This run uses the ASAP7 PDK with modified .lib files. The gates' delay, capacitance and power values were changed, so the results differ from those of the original ASAP7. The other PDK files (.lef, .gds, wire RC) are unchanged.

$ cat config.mk
export PLATFORM = asap7
export DESIGN_NAME = upc_scanner
export DESIGN_NICKNAME = d
export VERILOG_FILES = /design/src/rtl/upc_scanner.sv
export SDC_FILE = /design/constraint.sdc
export NUM_CORES = 1
export LEC_CHECK = 0
export ABC_CLOCK_PERIOD_IN_PS = 355
export BC_NLDM_LIB_FILES = /design/modified/asap7sc7p5t_AO_RVT_FF_nldm_211120.lib /design/modified/asap7sc7p5t_INVBUF_RVT_FF_nldm_220122.lib /design/modified/asap7sc7p5t_OA_RVT_FF_nldm_211120.lib /design/modified/asap7sc7p5t_SIMPLE_RVT_FF_nldm_211120.lib /design/modified/asap7sc7p5t_SEQ_RVT_FF_nldm_220123.lib
export BUFFER_PORTS_ARGS = -buffer_cell BUFx4_ASAP7_75t_R
export CAP_MARGIN = 0
export CELL_PAD_IN_SITES_DETAIL_PLACEMENT = 0
export CELL_PAD_IN_SITES_GLOBAL_PLACEMENT = 1
export CORE_ASPECT_RATIO = 0.8
export CORE_MARGIN = 1
export CORE_UTILIZATION = 45
export CORNER = BC
export CTS_BUF_LIST = BUFx8_ASAP7_75t_R
export DETAILED_ROUTE_END_ITERATION = 7
export PLACE_DENSITY_LB_ADDON = 0.1
export SYNTH_ARGS = -nofsm -noshare
export SYNTH_HDL_FRONTEND = slang
export SYNTH_SLANG_ARGS = --single-unit
$ cat constraint.sdc
# times in ps, capacitances in fF
create_clock -name clk -period 355 [get_ports clk]
set_clock_uncertainty 10 [all_clocks]
set_input_delay 17.75 -clock clk [delete_from_list [all_inputs] [get_ports clk]]
set_output_delay 17.75 -clock clk [all_outputs]
set_load 1 [all_outputs]
$ cat src/rtl/upc_scanner.sv
// Serial front end for the UPC item checker: oversampled 7-bit frames
// (start, u, p, c, m, even parity, stop) decoded into held item-code outputs.
module upc_scanner #(
  parameter int CLKS_PER_BIT = 4
) (
  input  logic clk,
  input  logic reset,
  input  logic serial_in,
  output logic u,
  output logic p,
  output logic c,
  output logic m,
  output logic valid,
  output logic par_err,
  output logic frame_err,
  output logic busy
);

  localparam int HALF = CLKS_PER_BIT / 2;
  localparam int CW   = (CLKS_PER_BIT > 2) ? $clog2(CLKS_PER_BIT) : 1;
  localparam logic [CW-1:0] HALF_LAST = CW'(HALF - 1);
  localparam logic [CW-1:0] BIT_LAST  = CW'(CLKS_PER_BIT - 1);

  localparam logic [2:0] IDLE      = 3'd0;
  localparam logic [2:0] START     = 3'd1;
  localparam logic [2:0] DATA      = 3'd2;
  localparam logic [2:0] PARITY    = 3'd3;
  localparam logic [2:0] STOP      = 3'd4;
  localparam logic [2:0] WAIT_IDLE = 3'd5;

  logic [2:0]    state;
  logic [CW-1:0] cyc;
  logic [1:0]    bitcnt;
  logic [3:0]    shadow;
  logic          par_bit;
  logic          sync1, sync2;
  logic          rx;

  // The line is asynchronous; reset high so a reset never looks like a start bit.
  always_ff @(posedge clk) begin
    if (reset) begin
      sync1 <= 1'b1;
      sync2 <= 1'b1;
    end else begin
      sync1 <= serial_in;
      sync2 <= sync1;
    end
  end

  assign rx   = sync2;
  assign busy = (state != IDLE);

  // Each bit is sampled once near its centre; nothing between samples matters.
  always_ff @(posedge clk) begin
    if (reset) begin
      state     <= IDLE;
      cyc       <= '0;
      bitcnt    <= 2'd0;
      shadow    <= 4'd0;
      par_bit   <= 1'b0;
      u         <= 1'b0;
      p         <= 1'b0;
      c         <= 1'b0;
      m         <= 1'b0;
      valid     <= 1'b0;
      par_err   <= 1'b0;
      frame_err <= 1'b0;
    end else begin
      valid     <= 1'b0;
      par_err   <= 1'b0;
      frame_err <= 1'b0;
      case (state)
        IDLE: begin
          if (!rx) begin
            state <= START;
            cyc   <= '0;
          end
        end
        START: begin
          if (cyc == HALF_LAST) begin
            cyc <= '0;
            if (rx) begin
              state <= IDLE;
            end else begin
              state  <= DATA;
              bitcnt <= 2'd0;
            end
          end else begin
            cyc <= cyc + 1'b1;
          end
        end
        DATA: begin
          if (cyc == BIT_LAST) begin
            cyc    <= '0;
            shadow <= {shadow[2:0], rx};
            if (bitcnt == 2'd3) begin
              state <= PARITY;
            end else begin
              bitcnt <= bitcnt + 2'd1;
            end
          end else begin
            cyc <= cyc + 1'b1;
          end
        end
        PARITY: begin
          if (cyc == BIT_LAST) begin
            cyc     <= '0;
            par_bit <= rx;
            state   <= STOP;
          end else begin
            cyc <= cyc + 1'b1;
          end
        end
        STOP: begin
          if (cyc == BIT_LAST) begin
            cyc <= '0;
            if (rx) begin
              state <= IDLE;
              if (^{shadow, par_bit} == 1'b0) begin
                {u, p, c, m} <= shadow;
                valid        <= 1'b1;
              end else begin
                par_err <= 1'b1;
              end
            end else begin
              // A low stop bit means the line may be stuck low; wait for it to recover.
              frame_err <= 1'b1;
              state     <= WAIT_IDLE;
            end
          end else begin
            cyc <= cyc + 1'b1;
          end
        end
        WAIT_IDLE: begin
          if (rx) begin
            state <= IDLE;
          end
        end
        default: begin
          state <= IDLE;
        end
      endcase
    end
  end

endmodule

$ cat asap7_excerpts/config.mk
# From asap7/config.mk (excerpt)
# The design's config.mk overrides what is set with ?=.
export DONT_USE_CELLS          = *x1p*_ASAP7* *xp*_ASAP7*
export DONT_USE_CELLS          += SDF* ICG*
export MIN_ROUTING_LAYER       ?= M2
export MIN_CLK_ROUTING_LAYER   ?= M4
export MAX_ROUTING_LAYER       ?= M7
$ cat asap7_excerpts/tech.lef
# From asap7/lef/asap7_tech_1x_201209.lef (excerpt)
LAYER M1
  TYPE ROUTING ;
  DIRECTION VERTICAL ;
  PITCH 0.036 ;
  WIDTH 0.018 ;
END M1
LAYER M2
  TYPE ROUTING ;
  DIRECTION HORIZONTAL ;
  WIDTH 0.018 ;
  PITCH 0.045 0.036 ;
END M2
LAYER M3
  TYPE ROUTING ;
  DIRECTION VERTICAL ;
  PITCH 0.036 ;
  WIDTH 0.018 ;
END M3
LAYER M4
  TYPE ROUTING ;
  DIRECTION HORIZONTAL ;
  PITCH 0.048 ;
  WIDTH 0.024 ;
END M4
LAYER M5
  TYPE ROUTING ;
  DIRECTION VERTICAL ;
  PITCH 0.048 ;
  WIDTH 0.024 ;
END M5
LAYER M6
  TYPE ROUTING ;
  DIRECTION HORIZONTAL ;
  PITCH 0.064 ;
  WIDTH 0.032 ;
END M6
LAYER M7
  TYPE ROUTING ;
  DIRECTION VERTICAL ;
  PITCH 0.064 ;
  WIDTH 0.032 ;
  TYPE ROUTING ;
  DIRECTION VERTICAL ;
END M7
# From asap7/lef/asap7sc7p5t_28_R_1x_220121a.lef (excerpt)
SITE asap7sc7p5t
  CLASS CORE ;
  SIZE 0.054 BY 0.270 ;
END asap7sc7p5t
$ cat asap7_excerpts/setRC.tcl
# From asap7/setRC.tcl (excerpt)
# Resistance in kohm and capacitance in fF, per um of wire. Final timing uses extracted values instead.
set_layer_rc -layer M2 -resistance 4.62311E-02 -capacitance 1.84542E-01
set_layer_rc -layer M3 -resistance 3.63251E-02 -capacitance 1.53955E-01
set_layer_rc -layer M4 -resistance 2.03083E-02 -capacitance 1.89434E-01
set_layer_rc -layer M5 -resistance 1.93005E-02 -capacitance 1.71593E-01
set_layer_rc -layer M6 -resistance 1.18619E-02 -capacitance 1.76146E-01
set_layer_rc -layer M7 -resistance 1.25311E-02 -capacitance 1.47030E-01
set_wire_rc -signal -resistance 3.23151E-02 -capacitance 1.73323E-01
set_wire_rc -clock -resistance 5.13971E-02 -capacitance 1.44549E-01
$ cat asap7_excerpts/modified/cells.lib
/* Modified .lib (not the original ASAP7 values) */
/* Excerpt of the modified library that the flow read. Cells: for some kinds of gate, the type with
   the most total area after synthesis of run 1. Some cells of the worst setup path after synthesis
   of run 1 are included. Delay tables are given for some arcs of that path, cut to the rows and
   columns near its slews and loads. The other tables are samples, cut to their first index points.
   Units and nominal conditions, the same in each file, are given once. Other cells, attributes and
   tables are omitted. */
/* /design/modified/asap7sc7p5t_AO_RVT_FF_nldm_211120.lib (modified) */
library (asap7sc7p5t_AO_RVT_FF_nldm_211120) {
  delay_model : table_lookup;
  capacitive_load_unit (1,ff);
  leakage_power_unit : "1pW";
  time_unit : "1ps";
  voltage_unit : "1V";
  nom_voltage : 0.77;
  lu_table_template (delay_template_7x7_x1) {
    variable_1 : input_net_transition;
    variable_2 : total_output_net_capacitance;
  }
  cell (AO21x1_ASAP7_75t_R) {
    area : 0.08748;
    leakage_power () {
      value : 41.0076;
    }
    pin (Y) {
      direction : output;
      function : "(A1 * A2) + (B)";
      timing () {
        related_pin : "A1";
        timing_sense : positive_unate;
        timing_type : combinational;
        cell_rise (delay_template_7x7_x1) {
          index_1 ("5, 10");
          index_2 ("0.72, 1.44");
          values ( \
            "19.1966, 22.7379", \
            "20.5635, 24.1106" \
          );
        }
      }
    }
    pin (A1) {
      direction : input;
      capacitance : 0.644808;
      rise_capacitance : 0.644808;
      fall_capacitance : 0.636061;
    }
    pin (A2) {
      direction : input;
      capacitance : 0.65954;
      rise_capacitance : 0.65954;
      fall_capacitance : 0.659361;
    }
    pin (B) {
      direction : input;
      capacitance : 0.659842;
      rise_capacitance : 0.651891;
      fall_capacitance : 0.659842;
    }
  }
}
/* /design/modified/asap7sc7p5t_INVBUF_RVT_FF_nldm_220122.lib (modified) */
library (asap7sc7p5t_INVBUF_RVT_FF_nldm_211120) {
  lu_table_template (delay_template_7x7_x1) {
    variable_1 : input_net_transition;
    variable_2 : total_output_net_capacitance;
  }
  power_lut_template (power_template_7x7_x1) {
    variable_1 : input_transition_time;
    variable_2 : total_output_net_capacitance;
  }
  cell (BUFx6f_ASAP7_75t_R) {
    area : 0.1458;
    leakage_power () {
      value : 200.916;
    }
    pin (Y) {
      direction : output;
      function : "A";
      timing () {
        related_pin : "A";
        timing_sense : positive_unate;
        timing_type : combinational;
        cell_rise (delay_template_7x7_x1) {
          index_1 ("5, 10, 20");
          index_2 ("2.88, 5.76, 11.52");
          values ( \
            "12.4094, 14.2949, 17.5555", \
            "14.1583, 16.0343, 19.2666", \
            "16.9723, 18.8701, 22.1164" \
          );
        }
      }
    }
    pin (A) {
      direction : input;
      capacitance : 1.19984;
      rise_capacitance : 1.19984;
      fall_capacitance : 1.19666;
    }
  }
  cell (INVx1_ASAP7_75t_R) {
    area : 0.04374;
    leakage_power () {
      value : 25.1145;
    }
    pin (Y) {
      direction : output;
      function : "!A";
      internal_power () {
        related_pin : "A";
        rise_power (power_template_7x7_x1) {
          index_1 ("5, 10, 20");
          index_2 ("0.72, 1.44, 2.88");
          values ( \
            "0.277883, 0.286194, 0.293013", \
            "0.267554, 0.272555, 0.277618", \
            "0.271162, 0.273116, 0.274747" \
          );
        }
      }
    }
    pin (A) {
      direction : input;
      capacitance : 0.847808;
      rise_capacitance : 0.847761;
      fall_capacitance : 0.847808;
    }
  }
  cell (INVx2_ASAP7_75t_R) {
    area : 0.05832;
    pin (Y) {
      direction : output;
      function : "!A";
      timing () {
        related_pin : "A";
        timing_sense : negative_unate;
        timing_type : combinational;
        cell_rise (delay_template_7x7_x1) {
          index_1 ("5, 10, 20, 40");
          index_2 ("1.44, 2.88");
          values ( \
            "6.16286, 8.61225", \
            "7.90959, 10.7469", \
            "10.4063, 14.1913", \
            "13.8323, 18.8384" \
          );
        }
      }
    }
    pin (A) {
      direction : input;
      capacitance : 1.63736;
      rise_capacitance : 1.63617;
      fall_capacitance : 1.63736;
    }
  }
}
/* /design/modified/asap7sc7p5t_OA_RVT_FF_nldm_211120.lib (modified) */
library (asap7sc7p5t_OA_RVT_FF_nldm_211120) {
  lu_table_template (delay_template_7x7_x1) {
    variable_1 : input_net_transition;
    variable_2 : total_output_net_capacitance;
  }
  power_lut_template (power_template_7x7_x1) {
    variable_1 : input_transition_time;
    variable_2 : total_output_net_capacitance;
  }
  cell (OA211x2_ASAP7_75t_R) {
    area : 0.11664;
    leakage_power () {
      value : 76.909;
    }
    pin (Y) {
      direction : output;
      function : "(A1 * B * C) + (A2 * B * C)";
      timing () {
        related_pin : "A1";
        timing_sense : positive_unate;
        timing_type : combinational;
        cell_rise (delay_template_7x7_x1) {
          index_1 ("5, 10, 20");
          index_2 ("1.44, 2.88, 5.76");
          values ( \
            "18.9718, 21.7986, 26.4674", \
            "20.3631, 23.0961, 27.7874", \
            "23.0419, 25.8412, 30.5148" \
          );
        }
      }
      internal_power () {
        related_pin : "C";
        when : "(!A1 * A2 * B)";
        rise_power (power_template_7x7_x1) {
          index_1 ("5, 10");
          index_2 ("1.44, 2.88");
          values ( \
            "0.295083, 0.302797", \
            "0.292346, 0.299799" \
          );
        }
      }
    }
    pin (A1) {
      direction : input;
      capacitance : 0.459991;
      rise_capacitance : 0.456143;
      fall_capacitance : 0.459991;
    }
    pin (A2) {
      direction : input;
      capacitance : 0.484856;
      rise_capacitance : 0.484557;
      fall_capacitance : 0.484856;
    }
    pin (B) {
      direction : input;
      capacitance : 0.371464;
      rise_capacitance : 0.371464;
      fall_capacitance : 0.365747;
    }
    pin (C) {
      direction : input;
      capacitance : 0.380172;
      rise_capacitance : 0.380172;
      fall_capacitance : 0.373271;
    }
  }
}
/* /design/modified/asap7sc7p5t_SIMPLE_RVT_FF_nldm_211120.lib (modified) */
library (asap7sc7p5t_SIMPLE_RVT_FF_nldm_250407) {
  lu_table_template (delay_template_7x7) {
    variable_1 : input_net_transition;
    variable_2 : total_output_net_capacitance;
  }
  cell (AND3x1_ASAP7_75t_R) {
    area : 0.08748;
    cell_leakage_power : 34.1756;
    leakage_power () {
      value : 34.1756;
    }
    pin (Y) {
      direction : output;
      function : "(A * B * C)";
      timing () {
        related_pin : "A";
        timing_sense : positive_unate;
        timing_type : combinational;
        cell_rise (delay_template_7x7) {
          index_1 ("5, 10");
          index_2 ("0.72, 1.44, 2.88");
          values ( \
            "21.6464, 25.1645, 31.1719", \
            "23.3721, 26.8707, 32.8687" \
          );
        }
      }
    }
    pin (A) {
      direction : input;
      capacitance : 0.744787;
      rise_capacitance : 0.743761;
      fall_capacitance : 0.744787;
    }
    pin (B) {
      direction : input;
      capacitance : 0.69819;
      rise_capacitance : 0.69819;
      fall_capacitance : 0.685455;
    }
    pin (C) {
      direction : input;
      capacitance : 0.735775;
      rise_capacitance : 0.735775;
      fall_capacitance : 0.722165;
    }
  }
  cell (NAND2x1_ASAP7_75t_R) {
    area : 0.08748;
    cell_leakage_power : 27.7487;
    leakage_power () {
      value : 27.7487;
    }
    pin (Y) {
      direction : output;
      function : "(!A) + (!B)";
      timing () {
        related_pin : "A";
        timing_sense : negative_unate;
        timing_type : combinational;
        cell_rise (delay_template_7x7) {
          index_1 ("5, 10");
          index_2 ("0.72, 1.44, 2.88");
          values ( \
            "8.37534, 10.5378, 14.7412", \
            "10.1455, 12.3209, 16.5529" \
          );
        }
      }
    }
    pin (A) {
      direction : input;
      capacitance : 1.34872;
      rise_capacitance : 1.34872;
      fall_capacitance : 1.30664;
    }
    pin (B) {
      direction : input;
      capacitance : 1.35069;
      rise_capacitance : 1.34868;
      fall_capacitance : 1.35069;
    }
  }
  cell (NOR2x1_ASAP7_75t_R) {
    area : 0.08748;
    cell_leakage_power : 35.7809;
    leakage_power () {
      value : 35.7809;
    }
    pin (Y) {
      direction : output;
      function : "(!A * !B)";
      timing () {
        related_pin : "A";
        timing_sense : negative_unate;
        timing_type : combinational;
        cell_rise (delay_template_7x7) {
          index_1 ("5, 10");
          index_2 ("0.72, 1.44, 2.88");
          values ( \
            "8.64918, 11.0573, 15.7671", \
            "10.2028, 12.6877, 17.4211" \
          );
        }
      }
    }
    pin (A) {
      direction : input;
      capacitance : 1.01318;
      rise_capacitance : 0.979058;
      fall_capacitance : 1.01318;
    }
    pin (B) {
      direction : input;
      capacitance : 1.0269;
      rise_capacitance : 1.0269;
      fall_capacitance : 1.02507;
    }
  }
  cell (OR2x6_ASAP7_75t_R) {
    area : 0.17496;
    pin (Y) {
      direction : output;
      function : "(A) + (B)";
      timing () {
        related_pin : "B";
        timing_sense : positive_unate;
        timing_type : combinational;
        cell_fall (delay_template_7x7) {
          index_1 ("40, 80");
          index_2 ("2.88, 5.76");
          values ( \
            "38.3527, 41.4393", \
            "46.6953, 49.9275" \
          );
        }
      }
    }
    pin (A) {
      direction : input;
      capacitance : 1.03505;
      rise_capacitance : 1.03505;
      fall_capacitance : 1.03421;
    }
    pin (B) {
      direction : input;
      capacitance : 1.03064;
      rise_capacitance : 1.00753;
      fall_capacitance : 1.03064;
    }
  }
  cell (OR3x1_ASAP7_75t_R) {
    area : 0.08748;
    cell_leakage_power : 33.4911;
    leakage_power () {
      value : 33.4911;
    }
    pin (Y) {
      direction : output;
      function : "(A) + (B) + (C)";
    }
    pin (A) {
      direction : input;
      capacitance : 0.607936;
      rise_capacitance : 0.607936;
      fall_capacitance : 0.606794;
    }
    pin (B) {
      direction : input;
      capacitance : 0.570264;
      rise_capacitance : 0.559358;
      fall_capacitance : 0.570264;
    }
    pin (C) {
      direction : input;
      capacitance : 0.601029;
      rise_capacitance : 0.588842;
      fall_capacitance : 0.601029;
    }
  }
  cell (OR3x4_ASAP7_75t_R) {
    area : 0.13122;
    pin (Y) {
      direction : output;
      function : "(A) + (B) + (C)";
      timing () {
        related_pin : "C";
        timing_sense : positive_unate;
        timing_type : combinational;
        cell_fall (delay_template_7x7) {
          index_1 ("10, 20, 40");
          index_2 ("2.88, 5.76");
          values ( \
            "52.3084, 57.3534", \
            "54.8149, 59.8597", \
            "59.752, 64.7836" \
          );
        }
      }
    }
    pin (A) {
      direction : input;
      capacitance : 0.608636;
      rise_capacitance : 0.608636;
      fall_capacitance : 0.607788;
    }
    pin (B) {
      direction : input;
      capacitance : 0.570378;
      rise_capacitance : 0.559239;
      fall_capacitance : 0.570378;
    }
    pin (C) {
      direction : input;
      capacitance : 0.597315;
      rise_capacitance : 0.585588;
      fall_capacitance : 0.597315;
    }
  }
  cell (OR4x2_ASAP7_75t_R) {
    area : 0.11664;
    pin (Y) {
      direction : output;
      function : "(A) + (B) + (C) + (D)";
      timing () {
        related_pin : "C";
        timing_sense : positive_unate;
        timing_type : combinational;
        cell_fall (delay_template_7x7) {
          index_1 ("10, 20");
          index_2 ("2.88, 5.76, 11.52");
          values ( \
            "52.6247, 60.4398, 73.2396", \
            "55.1996, 63.0146, 75.8181" \
          );
        }
      }
    }
    pin (A) {
      direction : input;
      capacitance : 0.610966;
      rise_capacitance : 0.610966;
      fall_capacitance : 0.609899;
    }
    pin (B) {
      direction : input;
      capacitance : 0.570992;
      rise_capacitance : 0.560114;
      fall_capacitance : 0.570992;
    }
    pin (C) {
      direction : input;
      capacitance : 0.568865;
      rise_capacitance : 0.557523;
      fall_capacitance : 0.568865;
    }
    pin (D) {
      direction : input;
      capacitance : 0.585635;
      rise_capacitance : 0.572892;
      fall_capacitance : 0.585635;
    }
  }
  cell (XNOR2x1_ASAP7_75t_R) {
    area : 0.17496;
    cell_leakage_power : 113.549;
    leakage_power () {
      value : 113.549;
    }
    pin (Y) {
      direction : output;
      function : "(A * B) + (!A * !B)";
      timing () {
        related_pin : "A";
        timing_sense : non_unate;
        timing_type : combinational;
        cell_rise (delay_template_7x7) {
          index_1 ("5, 10, 20");
          index_2 ("0.72, 1.44");
          values ( \
            "11.2684, 14.2793", \
            "13.652, 16.6062", \
            "17.4156, 21.0778" \
          );
        }
      }
    }
    pin (A) {
      direction : input;
      capacitance : 1.73166;
      rise_capacitance : 1.68568;
      fall_capacitance : 1.73166;
    }
    pin (B) {
      direction : input;
      capacitance : 1.75022;
      rise_capacitance : 1.7355;
      fall_capacitance : 1.75022;
    }
  }
}
/* /design/modified/asap7sc7p5t_SEQ_RVT_FF_nldm_220123.lib (modified) */
library (asap7sc7p5t_SEQ_RVT_FF_nldm_220123) {
  lu_table_template (delay_template_7x7) {
    variable_1 : input_net_transition;
    variable_2 : total_output_net_capacitance;
  }
  power_lut_template (passive_power_template_7x1) {
    variable_1 : input_transition_time;
  }
  cell (DFFHQNx1_ASAP7_75t_R) {
    area : 0.2916;
    leakage_power () {
      value : 84.3909;
    }
    pin (QN) {
      direction : output;
      function : "IQN";
      timing () {
        related_pin : "CLK";
        timing_sense : non_unate;
        timing_type : rising_edge;
        cell_fall (delay_template_7x7) {
          index_1 ("5, 10");
          index_2 ("1.44, 2.88, 5.76, 11.52");
          values ( \
            "64.0623, 74.4022, 90.2616, 116.714", \
            "66.7976, 77.1401, 92.9977, 119.423" \
          );
        }
      }
    }
    pin (CLK) {
      direction : input;
      capacitance : 0.485469;
      rise_capacitance : 0.481228;
      fall_capacitance : 0.485469;
      internal_power () {
        when : "(!D * !QN)";
        fall_power (passive_power_template_7x1) {
          index_1 ("5, 10, 20");
          values ( \
            "1.1241, 1.11503, 1.10696" \
          );
        }
      }
    }
    pin (D) {
      direction : input;
      capacitance : 0.577855;
      rise_capacitance : 0.577855;
      fall_capacitance : 0.575908;
    }
    ff (IQN,IQNN) {
      clocked_on : "CLK";
      next_state : "!D";
    }
  }
}
The following results are with the modified .lib, not the original.
### Word level (Yosys, flattened, before mapping)

Cells that the tools add are included.

| cells by class | value |
|---|---|
| add/sub/neg operators | 2 |
| eq/ne operators | 17 |
| mux-type cells | 21 |
| bitwise logic cells | 4 |
| reductions and logical operators | 14 |

Operator list:

| kind | count |
|---|---|
| $mux 3 | 8 |
| $ne 2x2->1 const B | 9 |
| $pmux 3 s6 | 1 |
| $mux 2 | 7 |
| $reduce_and 7->1 | 1 |
| $eq 3x2->1 const B | 2 |
| $eq 3x3->1 const B | 2 |
| $pmux 2 s3 | 1 |
| $reduce_and 2->1 | 3 |
| $reduce_bool 3->1 | 2 |
| $reduce_or 3->1 | 2 |
| $reduce_and 5->1 | 1 |
| $reduce_xor 5->1 | 1 |
| $add 2x1->2 const B | 2 |
| $eq 2x2->1 const B | 2 |
| $not 1->1 | 4 |
| $pmux 2 s2 | 1 |
| $reduce_and 4->1 | 1 |
| $reduce_or 4->1 | 1 |
| $eq 3x1->1 const B | 1 |
| $logic_not 3->1 | 1 |
| $mux 1 | 3 |
| $eq 2x1->1 const B | 1 |
| $reduce_bool 2->1 | 1 |

| storage, ports and cells | value |
|---|---|
| register bits | 21 |
| output and inout bits | 8 |

### Depth between registers and ports, before layout

Gate-level depths: netlist of run 1.

| depth | value |
|---|---|
| word-level depth | 4 |
| mapped depth | 7 |
| gate-level depth less buffers | 5 |

### Least setup slack after synthesis of run 1

Ideal clock, no wire load.

| timing | value |
|---|---|
| path type | register to register |
| start | register cyc[1] |
| end | register valid |
| setup time | 27.4 ps |
| arrival | 255.5 ps |
| required time | 317.6 ps |
| path slack | 62.1 ps |
| stages on the path, launching flop included | 5 |
| path buffers | 0 |
| path through | DFFHQNx1 OR2x6 OR4x2 OR3x4 INVx2 |

| on the way | value |
|---|---|
| longest elaborated chain between the ends | 3 |

Ends and longest elaborated chain:

| item | RTL line | text |
|---|---|---|
| start: declaration | 32 | `logic [CW-1:0] cyc;` |
| start signal: assignment | 89 | `cyc <= cyc + 1'b1;` |
| start signal: assignment | 102 | `cyc <= cyc + 1'b1;` |
| start signal: assignment | 111 | `cyc <= cyc + 1'b1;` |
| $eq 2x2->1 | 115 | `if (cyc == BIT_LAST) begin` |
| $not 1->1 (no source line) | - |  |
| $reduce_or 4->1 (no source line) | - |  |
| end signal: assignment | 65 | `valid <= 1'b0;` |
| end signal: assignment | 69 | `valid <= 1'b0;` |
| end signal: assignment | 121 | `valid <= 1'b1;` |
| end: declaration | 13 | `output logic valid,` |

No other way between the ends.
A chain may end at the register's enable or synchronous reset.

### Final worst setup path of run 1

| timing | value |
|---|---|
| start | register cyc[1] |
| end | register bitcnt[1] |

| on the way | value |
|---|---|
| longest elaborated chain between the ends | 3 |
| elaborated cells between the ends (all ways) | 5 |
| classes of those cells | 4 x eq/ne; 1 x reduce/logical |

Ends and longest elaborated chain:

| item | RTL line | text |
|---|---|---|
| $eq 2x2->1 / $eq 2x1->1 (equally long branches) | 93, 80 |  |
| $ne 2x2->1 (no source line) | - |  |
| $reduce_and 5->1 (no source line) * | - |  |
| end signal: assignment | 99 | `bitcnt <= bitcnt + 2'd1;` |
| end: declaration | 33 | `logic [1:0] bitcnt;` |

Mark *: on every way between the ends. The rest lies on a longest branch, timed or not.

### Cells and area after synthesis of run 1, for the excerpt's cell types

Instances and area:

| library cell | count | total area (µm²) |
|---|---|---|
| DFFHQNx1 | 21 | 6.124 |
| OA211x2 | 9 | 1.050 |
| INVx1 | 23 | 1.006 |
| AO21x1 | 10 | 0.875 |
| AND3x1 | 9 | 0.787 |
| NAND2x1 | 9 | 0.787 |
| BUFx6f | 5 | 0.729 |
| OR3x1 | 7 | 0.612 |
| XNOR2x1 | 3 | 0.525 |
| NOR2x1 | 4 | 0.350 |
| OR2x6 | 1 | 0.175 |
| OR3x4 | 1 | 0.131 |
| OR4x2 | 1 | 0.117 |
| INVx2 | 1 | 0.058 |
| other types (16) | 36 | 3.762 |
| all cells | 140 | 17.088 |

### Slew, load and delay along the worst setup path after synthesis of run 1

Ideal clock, no wire load.

| launch | value |
|---|---|
| path type | register to register |
| clock arrival at the launching flip-flop | 0.0 ps |

Arcs:

| library cell | timing arc | transitions | input transition (ps) | fanout | output load (fF) | cell delay (ps) | output arrival (ps) |
|---|---|---|---|---|---|---|---|
| DFFHQNx1 | CLK -> QN | rise -> fall | 0.0 | 5 | 5.59 | 86.6 | 86.6 |
| OR2x6 | B -> Y | fall -> fall | 67.0 | 7 | 4.61 | 45.9 | 132.5 |
| OR4x2 | C -> Y | fall -> fall | 16.4 | 7 | 4.87 | 59.7 | 192.2 |
| OR3x4 | C -> Y | fall -> fall | 31.7 | 1 | 1.64 | 55.5 | 247.7 |
| INVx2 | A -> Y | fall -> rise | 18.5 | 1 | 0.58 | 7.9 | 255.5 |

| end of the path | value |
|---|---|
| arrival | 255.5 ps |
| required time | 317.6 ps |
| path slack | 62.1 ps |

The following results are with the modified .lib, not the original.
==> results.toml, run 1 <==
[setup_path]
cp-start-kind = "flop"
crit_path_max_fanout = 5
r2r_start = "cyc[1]"
timing.critical_path.from = "cyc[1]"
cp-end-kind = "flop"
crit_required_ps = 367
path_class = "flop to flop"
worstRegToRegCells = 5
rrSetupSlack_ps = 58
cp_data_arrival_time_ps = 309
worst_r2r_dst = "bitcnt[1]"

[timing]
timing.slew.headroom_pct = 69.4
drv_slew = 0
finalSetupViolCount = 0
final.hold.worst_slack_ps = 9.01
period_needed_ps = 297
report.final.hold_viol_count = 0
fin_setup_tns_ps = 0
rsz0062_at_grt = "no"
final_min_period_over_clock_period_pct = 83.7
fmax_mhz = 3360
worstMarginPinSlew_ps = 98.0
final.setup.worst_slack_ps = 57.8

[global_route]
m2_layer_usage_reported_by_global_route_pct = 11.6
global_route.usage.total_pct = 5.10
grt_first_pass_wirelength_um = 430
grt_start_max_net_pins = 17
most_used_layer_global_route = "M2"
grtUsagem3_pct = 9.35
gr-total-overflow = 0
first_global_vias = 966
grt.m4_usage_pct = 2.58

[power_and_ir_drop]
powerDensity_mw_per_mm2 = 13400
peakVddDrop_v = 0.00355
p_leak_nw = 7.96

[die]
top_level_ports = 11
floorplan.initialDensity_pct = 46.1
placeableCoreArea_um2 = 37.0
dieArea_um2 = 66.8
die_height_um = 7.51
die-width_um = 8.89
floorplan.rows = 20

[final_layout]
antennaDiodeCount = 0
layout.filler_cells = 208
final_net_count = 150
area_growth_syn_to_layout_pct = 10.7
area.sequential_um2 = 6.12
area_of_the_multi_input_gates_um2 = 8.21
post_route_cells_drive_above_1_share_pct = 33.6

[min_path]
worst_hold_path_type = "input port to flop"
hold_path.startpoint = "reset"
hold_path_depth = 4
hold_ep = "cyc[1]"

[placed_design]
hpwl_um = 189
io_buffer_count = 10
dp_worst_setup_slack_ps = 54.0
routabilityCongestion = 0.480

[route]
detail_route.iter0.violations = 20
remaining_drc_errors = 0
routed_wire_per_std_cell_um = 1.36
routed_wl_um = 253
avgViaCountPerCell = 5.72
routed-via-count = 1064
drt_pass1_iterations = 3
antenna_violating_nets_post_route = 0

[synth]
synth.net_count = 143
mean_post_synth_cell_area_um2 = 0.122
syn-cell-area_um2 = 17.1
count_of_synthesis_stage_warnings_from_yosys = 1
synth.lib_cells_used.distinct = 30
yosys_register_bits = 21
part_of_the_yosys_area_used_for_sequential_elements_pct = 35.8
post_synth_inst_count = 140

[clock_network]
clockBufferDepth = 2
cts_inserted_buffers = 3
cts_tree = "done"
clkSlewWorstSetupHoldPaths_ps = 13
clkSinkCount = 21
cts.root.buffer_cell = "BUFx8_ASAP7_75t_R"
ctsHtreeMaxLevel = 1
insertion_delay_ps = 38
cts_setup_buffers = 0

[run_status]
outcome = "complete, no violations"

[run]
timing.max_cap.violations = 0
-- worst max-delay path, stage by stage, from the launching register on --
cell	delay, ps
DFFHQNx1_ASAP7_75t_R	96
XNOR2x1_ASAP7_75t_R	39
OR3x1_ASAP7_75t_R	36
AO21x1_ASAP7_75t_R	36
OR5x1_ASAP7_75t_R	56
OAI21x1_ASAP7_75t_R	8
-- where the power goes --
| part | internal, mW | switching [mW] |
|---|---|---|
| combinational | 0.00921 | 0.00720 |
| sequential | 0.139 | 0.000933 |
| clock | 0.0679 | 0.0289 |
-- cells in the mapped netlist --
library cell,n,area share (%)
BUFx2_ASAP7_75t_R,8,3.4
BUFx3_ASAP7_75t_R,3,1.5
AND3x1_ASAP7_75t_R,9,4.6
OR3x4_ASAP7_75t_R,1,0.77
XOR2x2_ASAP7_75t_R,1,0.94
OA21x2_ASAP7_75t_R,3,1.8
INVx2_ASAP7_75t_R,1,0.34
DFFHQNx1_ASAP7_75t_R,21,36
BUFx4f_ASAP7_75t_R,1,0.68
AO21x1_ASAP7_75t_R,10,5.1
AOI211x1_ASAP7_75t_R,1,1.0
XNOR2x1_ASAP7_75t_R,3,3.1
AND2x2_ASAP7_75t_R,2,1.0
OR5x1_ASAP7_75t_R,2,1.4
OAI22x1_ASAP7_75t_R,1,0.85
AND4x1_ASAP7_75t_R,2,1.2
OR2x2_ASAP7_75t_R,4,2.0
INVx1_ASAP7_75t_R,23,5.9
BUFx6f_ASAP7_75t_R,5,4.3
NOR2x1_ASAP7_75t_R,4,2.0
OAI21x1_ASAP7_75t_R,2,1.4
XNOR2x2_ASAP7_75t_R,2,1.9
OR3x1_ASAP7_75t_R,7,3.6
OR4x2_ASAP7_75t_R,1,0.68
OR2x6_ASAP7_75t_R,1,1.0
AOI21x1_ASAP7_75t_R,2,1.4
AO221x1_ASAP7_75t_R,1,0.85
AND4x2_ASAP7_75t_R,1,0.68
NAND2x1_ASAP7_75t_R,9,4.6
OA211x2_ASAP7_75t_R,9,6.1
-- layer usage --
layer / part of all wire (%) / routed length (um) / vias up
M1: - / - / 459
M2: 44 / 112 / 554
M3: 45 / 113 / 44
M4: 9.1 / 23 / 7
M5: 1.6 / 4 / 0
M6: 0 / 0 / 0
M7: 0 / 0 / -
-- flip-flops by register name, summed over array words and instances, names as in the netlist --
name       cells
c              1
shadow         4
rx             1
cyc            2
bitcnt         2
valid          1
state          3
par_bit        1
p              1
m              1
par_err        1
frame_err      1
u              1
sync1          1
-- logic make-up (layout without fill, tap and decap cells) --
family | after synthesis | count (layout) | synth area share, %
xor+xnor | 6 | 6 | 5.89
flops | 21 | 21 | 35.8
buf+inv | 41 | 47 | 16.1
simple gates | 43 | 43 | 23.6
compound gates | 29 | 29 | 18.5
-- layout make-up --
class	instances	share of cell area, %
clock buffer	3	2.78
clock inverter	1	0.308
inverter	24	5.63
multi-input combinational	78	43.4
sequential	21	32.4
tap	40	6.17
timing repair buffer	19	9.33
-- repair_timing --
item / CTS / global route
hold buffers: 3 / 0
gates resized for setup: 0 / 0
hold endpoints to repair: 3 / 0
-- placed cells by master, fill, tap and decap left out, drive strengths merged --
| cell | Yosys | final |
|---|---|---|
| OAI21 | 2 | 2 |
| AO21 | 10 | 10 |
| AOI211 | 1 | 1 |
| OR5 | 2 | 2 |
| AND2 | 2 | 2 |
| NAND2 | 9 | 9 |
| OAI22 | 1 | 1 |
| OA21 | 3 | 3 |
| DFFHQN | 21 | 21 |
| OR3 | 8 | 8 |
| AO221 | 1 | 1 |
| OR2 | 5 | 5 |
| OR4 | 1 | 1 |
| AOI21 | 2 | 2 |
| AND4 | 3 | 3 |
| NOR2 | 4 | 4 |
| AND3 | 9 | 9 |
| XOR2 | 1 | 1 |
| INV | 24 | 25 |
| BUF | 17 | 22 |
| OA211 | 9 | 9 |
| XNOR2 | 5 | 5 |
-- stage by stage --
stage / cell area, um2 / instances / power [mW] / util (%)
after floorplan: 17.1 / 140 / 0.159 / -
after global placement: 18.1 / 179 / 0.160 / 48.9
after detailed placement: 18.1 / 179 / 0.160 / 48.9
after CTS: 18.9 / 186 / 0.254 / 51.1
after global routing: 18.9 / 186 / 0.258 / 51.1
final: 18.9 / 186 / 0.253 / 51.1
-- worst max-delay path by stage --
stage | endpoint | cells past startpoint
after global placement | valid | 4
after floorplan | valid | 4
after CTS | bitcnt[1] | 5
final | bitcnt[1] | 5
after detailed placement | valid | 4
after global routing | bitcnt[1] | 5
Power figures use the tool's default switching activity.
==> run 2, diff against run 1 <==
--- a/config.mk
+++ b/config.mk
@@ -5,7 +5,8 @@
 export SDC_FILE = /design/constraint.sdc
 export NUM_CORES = 1
 export LEC_CHECK = 0
-export ABC_CLOCK_PERIOD_IN_PS = 355
+export ABC_AREA = 1
+export ABC_CLOCK_PERIOD_IN_PS = 260
 export BC_NLDM_LIB_FILES = /design/modified/asap7sc7p5t_AO_RVT_FF_nldm_211120.lib /design/modified/asap7sc7p5t_INVBUF_RVT_FF_nldm_220122.lib /design/modified/asap7sc7p5t_OA_RVT_FF_nldm_211120.lib /design/modified/asap7sc7p5t_SIMPLE_RVT_FF_nldm_211120.lib /design/modified/asap7sc7p5t_SEQ_RVT_FF_nldm_220123.lib
 export BUFFER_PORTS_ARGS = -buffer_cell BUFx4_ASAP7_75t_R
 export CAP_MARGIN = 0
@@ -13,7 +14,7 @@
 export CELL_PAD_IN_SITES_GLOBAL_PLACEMENT = 1
 export CORE_ASPECT_RATIO = 0.8
 export CORE_MARGIN = 1
-export CORE_UTILIZATION = 45
+export CORE_UTILIZATION = 43
 export CORNER = BC
 export CTS_BUF_LIST = BUFx8_ASAP7_75t_R
 export DETAILED_ROUTE_END_ITERATION = 7
==> constraint.sdc (replaced) <==
# times in ps, capacitances in fF
create_clock -name clk -period 260 [get_ports clk]
set_clock_uncertainty 10 [all_clocks]
set_input_delay 13 -clock clk [delete_from_list [all_inputs] [get_ports clk]]
set_output_delay 13 -clock clk [all_outputs]
set_load 1 [all_outputs]
The following results are with the modified .lib, not the original.
==> run 2 against run 1 <==
Against the previous run:
- global-route usage rose by 0.097 points
- core utilization increased by 2.0 points
- clock power rose by 63%
- cell area is 27% higher
- wire length rose by 14%
- largest power group unchanged
==> results.toml, run 2 <==
[run_status]
outcome = "complete, no violations"

[route]
wl_m2_um = 142
detail_route.iter0.violations = 9
drt_pass1_iterations = 4
dr_wl_m4_um = 14
avgViaCountPerCell = 5.28
detailroute.wirelength.m3_um = 128
routed-via-count = 1289
routed_wire_per_std_cell_um = 1.18
antenna_violating_nets_post_route = 0
remaining_drc_errors = 0
routed_wl_um = 289

[setup_path]
path_class = "flop to flop"
critical-path-top-delay-family = "flip-flops"
crit_path_max_fanout = 5
worst-path-buf-inv = 3
cp-start-kind = "flop"
cp-end-kind = "flop"
cp_data_arrival_time_ps = 264
most_repeated_library_cell_on_the_critical_path = "OAI21x1_ASAP7_75t_R"
critical_path.max_stage_delay_ps = 92
crit_chain = "NAND2x2 > INVx2 > OAI21x1 > INVx2 > OAI21x1 > INVx1 > OAI21x1 > OAI21x1 > NOR2x1"
crit_required_ps = 274
cp_slowest_cell = "DFFHQNx2_ASAP7_75t_R"

[die]
die_height_um = 8.12
top_level_ports = 11
placeableCoreArea_um2 = 45.2
floorplan.rows = 22
dieArea_um2 = 78.4
die-width_um = 9.65
floorplan.initialDensity_pct = 44.5

[clock_network]
post_cts_resize_count = 0
cts.root.buffer_cell = "BUFx8_ASAP7_75t_R"
clkSlewWorstSetupHoldPaths_ps = 13
clockBufferDepth = 2
ctsHtreeMaxLevel = 1
clkSinkCount = 21
cts_inserted_buffers = 3
cts_tree = "done"
insertion_delay_ps = 38

[min_path]
worst_hold_path_type = "input port to flop"

[synth]
synth.lib_cells_used.distinct = 27
part_of_the_yosys_area_used_for_sequential_elements_pct = 30.4
synthFlopType = "DFFHQNx1_ASAP7_75t_R"
commonest_cells_post_synth = "INVx1_ASAP7_75t_R, OAI21x1_ASAP7_75t_R, DFFHQNx1_ASAP7_75t_R"
yosys_register_bits = 21
synth_top_cell_area_share_pct = 30.4
synth_comb_area_leader = "simple AND/OR/NAND/NOR gates"
post_synth_inst_count = 175
mean_post_synth_cell_area_um2 = 0.115
async_reset_ff_share_pct = 0
synthXorXnorAreaFrac_pct = 0.797
synth_simple_gate_area_share_pct = 28.0
yosys.area_share.adder_pct = 0
ys_top_cells_by_area = "DFFHQNx1_ASAP7_75t_R, OAI21x1_ASAP7_75t_R, NAND2x1_ASAP7_75t_R"
synth_top_area_cell = "DFFHQNx1_ASAP7_75t_R"
synthMostInstantiatedCell = "INVx1_ASAP7_75t_R"
synth_compound_gate_area_share_pct = 23.7
synth.net_count = 178
count_of_synthesis_stage_warnings_from_yosys = 1
syn-cell-area_um2 = 20.1

[timing]
period_needed_ps = 251
fmax_mhz = 3990
fin_setup_tns_ps = 0
worstMarginPinSlew_ps = 93.9
report.final.hold_viol_count = 0
final_min_period_over_clock_period_pct = 96.4
final.setup.worst_slack_ps = 9.40
drv_slew = 0
finalSetupViolCount = 0
rsz0062_at_grt = "no"
timing.slew.headroom_pct = 70.7

[power_and_ir_drop]
powerDensity_mw_per_mm2 = 23300
peakVddDrop_v = 0.00868
p_leak_nw = 10.5

[placed_design]
hpwl_um = 240
routabilityCongestion = 0.519
dp_worst_setup_slack_ps = -5.00
io_buffer_count = 10

[run]
timing.max_cap.violations = 0

[global_route]
grt_first_pass_wirelength_um = 525
global_route.usage.total_pct = 5.19
gr-total-overflow = 0
grt_start_max_net_pins = 20
first_global_vias = 1227

[final_layout]
post_route_cells_drive_above_1_share_pct = 32.5
top_register = "shadow"
layout_commonest_cell = "INVx1_ASAP7_75t_R"
area_of_the_multi_input_gates_um2 = 10.6
layout.filler_cells = 263
largest_registers = "shadow x4, state x3"
final_net_count = 204
most-common-layout-cells = "INVx1_ASAP7_75t_R, OAI21x1_ASAP7_75t_R, NAND2x1_ASAP7_75t_R, DFFHQNx1_ASAP7_75t_R, NOR2x1_ASAP7_75t_R"
area_growth_syn_to_layout_pct = 19.2
antennaDiodeCount = 0
largest_reg_flops = 4
area.sequential_um2 = 6.15
run 2: changes by cell type in the layout (fill, tap and decap cells not counted), sizes merged, moves of 7 or more:
| cell | change |
|---|---|
| OAI21 | +28 |
| INV | +24 |
| NOR2 | +19 |
| NAND2 | +13 |
| BUF | +12 |
| AO21 | -8 |
| OR3 | -8 |
| AND3 | -7 |
run 2: path summary, 6_finish.rpt:
| kind | start | to | slack (ps) | depth (start not counted) |
|---|---|---|---|---|
| max | par_bit | c | 9 | 9 |
| min reg2reg | sync1 | rx | 44 | 1 |
| max reg2reg | par_bit | c | 9 | 9 |
| min | reset | sync1 | 0.6 | 3 |
run 2: power breakdown:
group          total, mW  internal (mW)  switching, mW  leakage [nW]
clock network      0.158          0.120         0.0374         0.469
logic              0.189         0.0816          0.107          8.12
registers          0.213          0.207        0.00597          1.95
run 2: kinds of logic after synthesis:
family | after synthesis
xor gates and xnor gates | 1
and+or+nand+nor | 54
AOI/OAI and AO/OA | 41
DFF | 21
buffers and inverters | 58
run 2: final cells by class:
type | count | share of cell area (%)
multi-input cells | 96 | 44.2
flip-flops and latches | 21 | 25.6
repair buffers | 30 | 12.0
inverters | 49 | 9.90
well taps | 44 | 5.35
clock buffers | 4 | 2.92
run 2: worst min-delay path, stage by stage:
cell and delay [ps]:
BUFx2_ASAP7_75t_R 12, BUFx4_ASAP7_75t_R 20, OR2x2_ASAP7_75t_R 24
run 2: metrics by stage:
| step | power (mW) | instance area (um2) | std cells | util [%] | hold slack [ps] |
|---|---|---|---|---|---|
| final | 0.560 | 24.0 | 244 | 53.1 | 0.589 |
| after CTS | 0.561 | 23.9 | 243 | 52.7 | 0.853 |
| after detailed placement | 0.405 | 22.8 | 234 | 50.4 | 12.8 |
| after global routing | 0.572 | 24.0 | 244 | 53.1 | 1.36 |
| after global placement | 0.405 | 22.8 | 234 | 50.4 | 12.4 |
| after floorplan | 0.392 | 20.2 | 175 | - | -8.25 |
run 2: repair_timing:
item	in CTS	in global routing
setup buffers	0	1
hold endpoints to repair	2	0
hold buffers	5	0
endpoints found under the setup margin	0	5
run 2: layer usage:
metal	share of wire [%]	track usage, %
M5	1.7	1.14
M4	4.8	2.05
M7	0	0
M6	0	0
M2	49	13.1
M3	44	9.16
==> run 3, diff against run 2 <==
--- a/config.mk
+++ b/config.mk
@@ -14,11 +14,12 @@
 export CELL_PAD_IN_SITES_GLOBAL_PLACEMENT = 1
 export CORE_ASPECT_RATIO = 0.8
 export CORE_MARGIN = 1
-export CORE_UTILIZATION = 43
+export CORE_UTILIZATION = 40
 export CORNER = BC
 export CTS_BUF_LIST = BUFx8_ASAP7_75t_R
 export DETAILED_ROUTE_END_ITERATION = 7
 export PLACE_DENSITY_LB_ADDON = 0.1
+export SLEW_MARGIN = 10
 export SYNTH_ARGS = -nofsm -noshare
 export SYNTH_HDL_FRONTEND = slang
 export SYNTH_SLANG_ARGS = --single-unit
The following results are with the modified .lib, not the original.
==> run 3 against run 2 <==
Against the previous run:
- core utilization fell by 3.8 points
- wire length rose by 4.2%
- clock power barely moved
- critical path depth did not move
- cell area rose by 0.43%
- via count fell by 3.2%
- first-iteration DRC count rose by 33%
- fmax fell by 0.29%
- worst hold slack improved by 9.9 ps
- register-to-register slack barely moved
- combinational power rose by 4%
- highest routed layer unchanged
==> results.toml, run 3 (synthesis gave the netlist of run 2 again) <==
[placed_design]
numPlacedInstances = 235
routabilityCongestion = 0.513
dp_worst_setup_slack_ps = -4.00
io_buffer_count = 10
hpwl_um = 244

[route]
routed_wire_per_std_cell_um = 1.22
remaining_drc_errors = 0
detail_route.iter0.violations = 12
wl_m2_um = 145
dr_wl_m4_um = 14
routed-via-count = 1248
drt_pass1_iterations = 3
antenna_violating_nets_post_route = 0
avgViaCountPerCell = 5.07
routed_wl_um = 301
detailroute.wirelength.m3_um = 134

[power_and_ir_drop]
p_leak_nw = 10.4
p_switching_mw = 0.156
seqPwrFrac_pct = 37.6
powerDensity_mw_per_mm2 = 23600
clock_power_share_pct = 27.9
p_comb_share_pct = 34.6
intPower_mw = 0.414
netSwitchingFraction_pct = 27.3
peakVddDrop_v = 0.00816

[die]
die_height_um = 8.35
floorplan.initialDensity_pct = 41.1
die-width_um = 9.93
floorplan.rows = 23
dieArea_um2 = 82.9
placeableCoreArea_um2 = 49.0
top_level_ports = 11

[timing]
fmax_mhz = 3980
period_needed_ps = 251
finalSetupViolCount = 0
final.setup.worst_slack_ps = 8.67
worstMarginPinSlew_ps = 92.7
report.final.hold_viol_count = 0
drv_slew = 0
final_min_period_over_clock_period_pct = 96.7
timing.slew.headroom_pct = 71.0

[setup_path]
timing.critical_path.from = "state[1]"
cp-start-kind = "flop"
worst_setup_path_endpoint = "bitcnt[0]"
cp_slowest_cell = "DFFHQNx2_ASAP7_75t_R"
worst_r2r_dst = "bitcnt[0]"
path_class = "flop to flop"
most_repeated_library_cell_on_the_critical_path = "OAI21x1_ASAP7_75t_R"
worstRegToRegCells = 9
crit_path_max_fanout = 5
cp-end-kind = "flop"
r2r_start = "state[1]"
rrSetupSlack_ps = 9
crit_chain = "INVx5 > NOR2x2 > NAND2x2 > INVx1 > OAI21x1 > OAI21x1 > OAI21x1 > INVx1 > NOR2x1"
critical_path.max_stage_delay_ps = 96
cp_data_arrival_time_ps = 263
crit_required_ps = 272

[final_layout]
area_growth_syn_to_layout_pct = 19.7
largest_registers = "shadow x4, state x3"
layout_commonest_cell = "INVx1_ASAP7_75t_R"
antennaDiodeCount = 0
top_register = "shadow"
largest_reg_flops = 4
fin_cells = 246
final_net_count = 204
most-common-layout-cells = "INVx1_ASAP7_75t_R, OAI21x1_ASAP7_75t_R, NAND2x1_ASAP7_75t_R, DFFHQNx1_ASAP7_75t_R, NOR2x1_ASAP7_75t_R"
post_route_cells_drive_above_1_share_pct = 33.5

[clock_network]
clkSlewWorstSetupHoldPaths_ps = 13
ctsHtreeMaxLevel = 1
insertion_delay_ps = 38
clockBufferDepth = 2
cts_tree = "done"
cts.root.buffer_cell = "BUFx8_ASAP7_75t_R"
cts_inserted_buffers = 3
clkSinkCount = 21

[run]
timing.max_cap.violations = 0

[run_status]
outcome = "complete, no violations"

[global_route]
first_global_vias = 1197
global_route.usage.total_pct = 5.02
grt_first_pass_wirelength_um = 532
gr-total-overflow = 0
grt_start_max_net_pins = 20

[min_path]
worst_hold_path_type = "input port to flop"
run 3: worst min-delay path by stage:
stage | end | from | cells past startpoint
after floorplan | cyc[1] | reset | 1
after global placement | cyc[1] | reset | 2
after detailed placement | cyc[1] | reset | 2
after CTS | sync1 | reset | 3
after global routing | sync1 | serial_in | 4
final | sync1 | serial_in | 4
run 3: critical path, delay by kind of cell (launching register included):
family / cells / cell delay (ps)
DFF: 1 / 96
and+or+nand+nor: 3 / 48
buffers and inverters: 3 / 43
AOI/OAI and AO/OA: 3 / 37
run 3: power groups by stage:
stage	sequential [mW]	clock (mW)	combinational, mW
CTS	0.214	0.161	0.188
finish	0.214	0.159	0.197
global placement	0.220	0	0.184
floorplan	0.218	0	0.174
detailed placement	0.220	0	0.185
global route	0.214	0.164	0.205
run 3: repair_timing:
action                                  in CTS  in global routing
endpoints found under the setup margin       0                  6
resized for setup                            0                  2
endpoints found under the hold margin        2                  1
setup buffers                                0                  1
hold buffers                                 5                  1
run 3: through the flow:
step	hold slack, ps	area, um2	power, mW	util [%]	TNS (ps)
after global placement	12.5	22.8	0.404	46.5	-4.14
after CTS	0.266	23.8	0.563	48.7	0
after detailed placement	12.9	22.8	0.405	46.5	-5.38
after floorplan	-8.25	20.2	0.392	-	-0.455
final	10.5	24.1	0.570	49.2	0
after global routing	9.64	24.1	0.583	49.2	-0.533
run 3: cell type report:
cell class                 instances  area, um2
clock buffer                       4      0.700
sequential                        21       6.15
inverter                          49       2.38
multi-input combinational         96       10.7
timing repair buffer              30       2.80
tap                               46       1.34
fill                             274       24.9
run 3: layer usage:
metal / GRT usage, % / vias to the layer above / part of all wire, %
M7: 0 / - / 0
M6: 0 / 0 / 0
M5: 1.33 / 0 / 2.0
M4: 2.20 / 8 / 4.7
M3: 9.13 / 22 / 45
M2: 11.9 / 645 / 48
M1: - / 573 / -
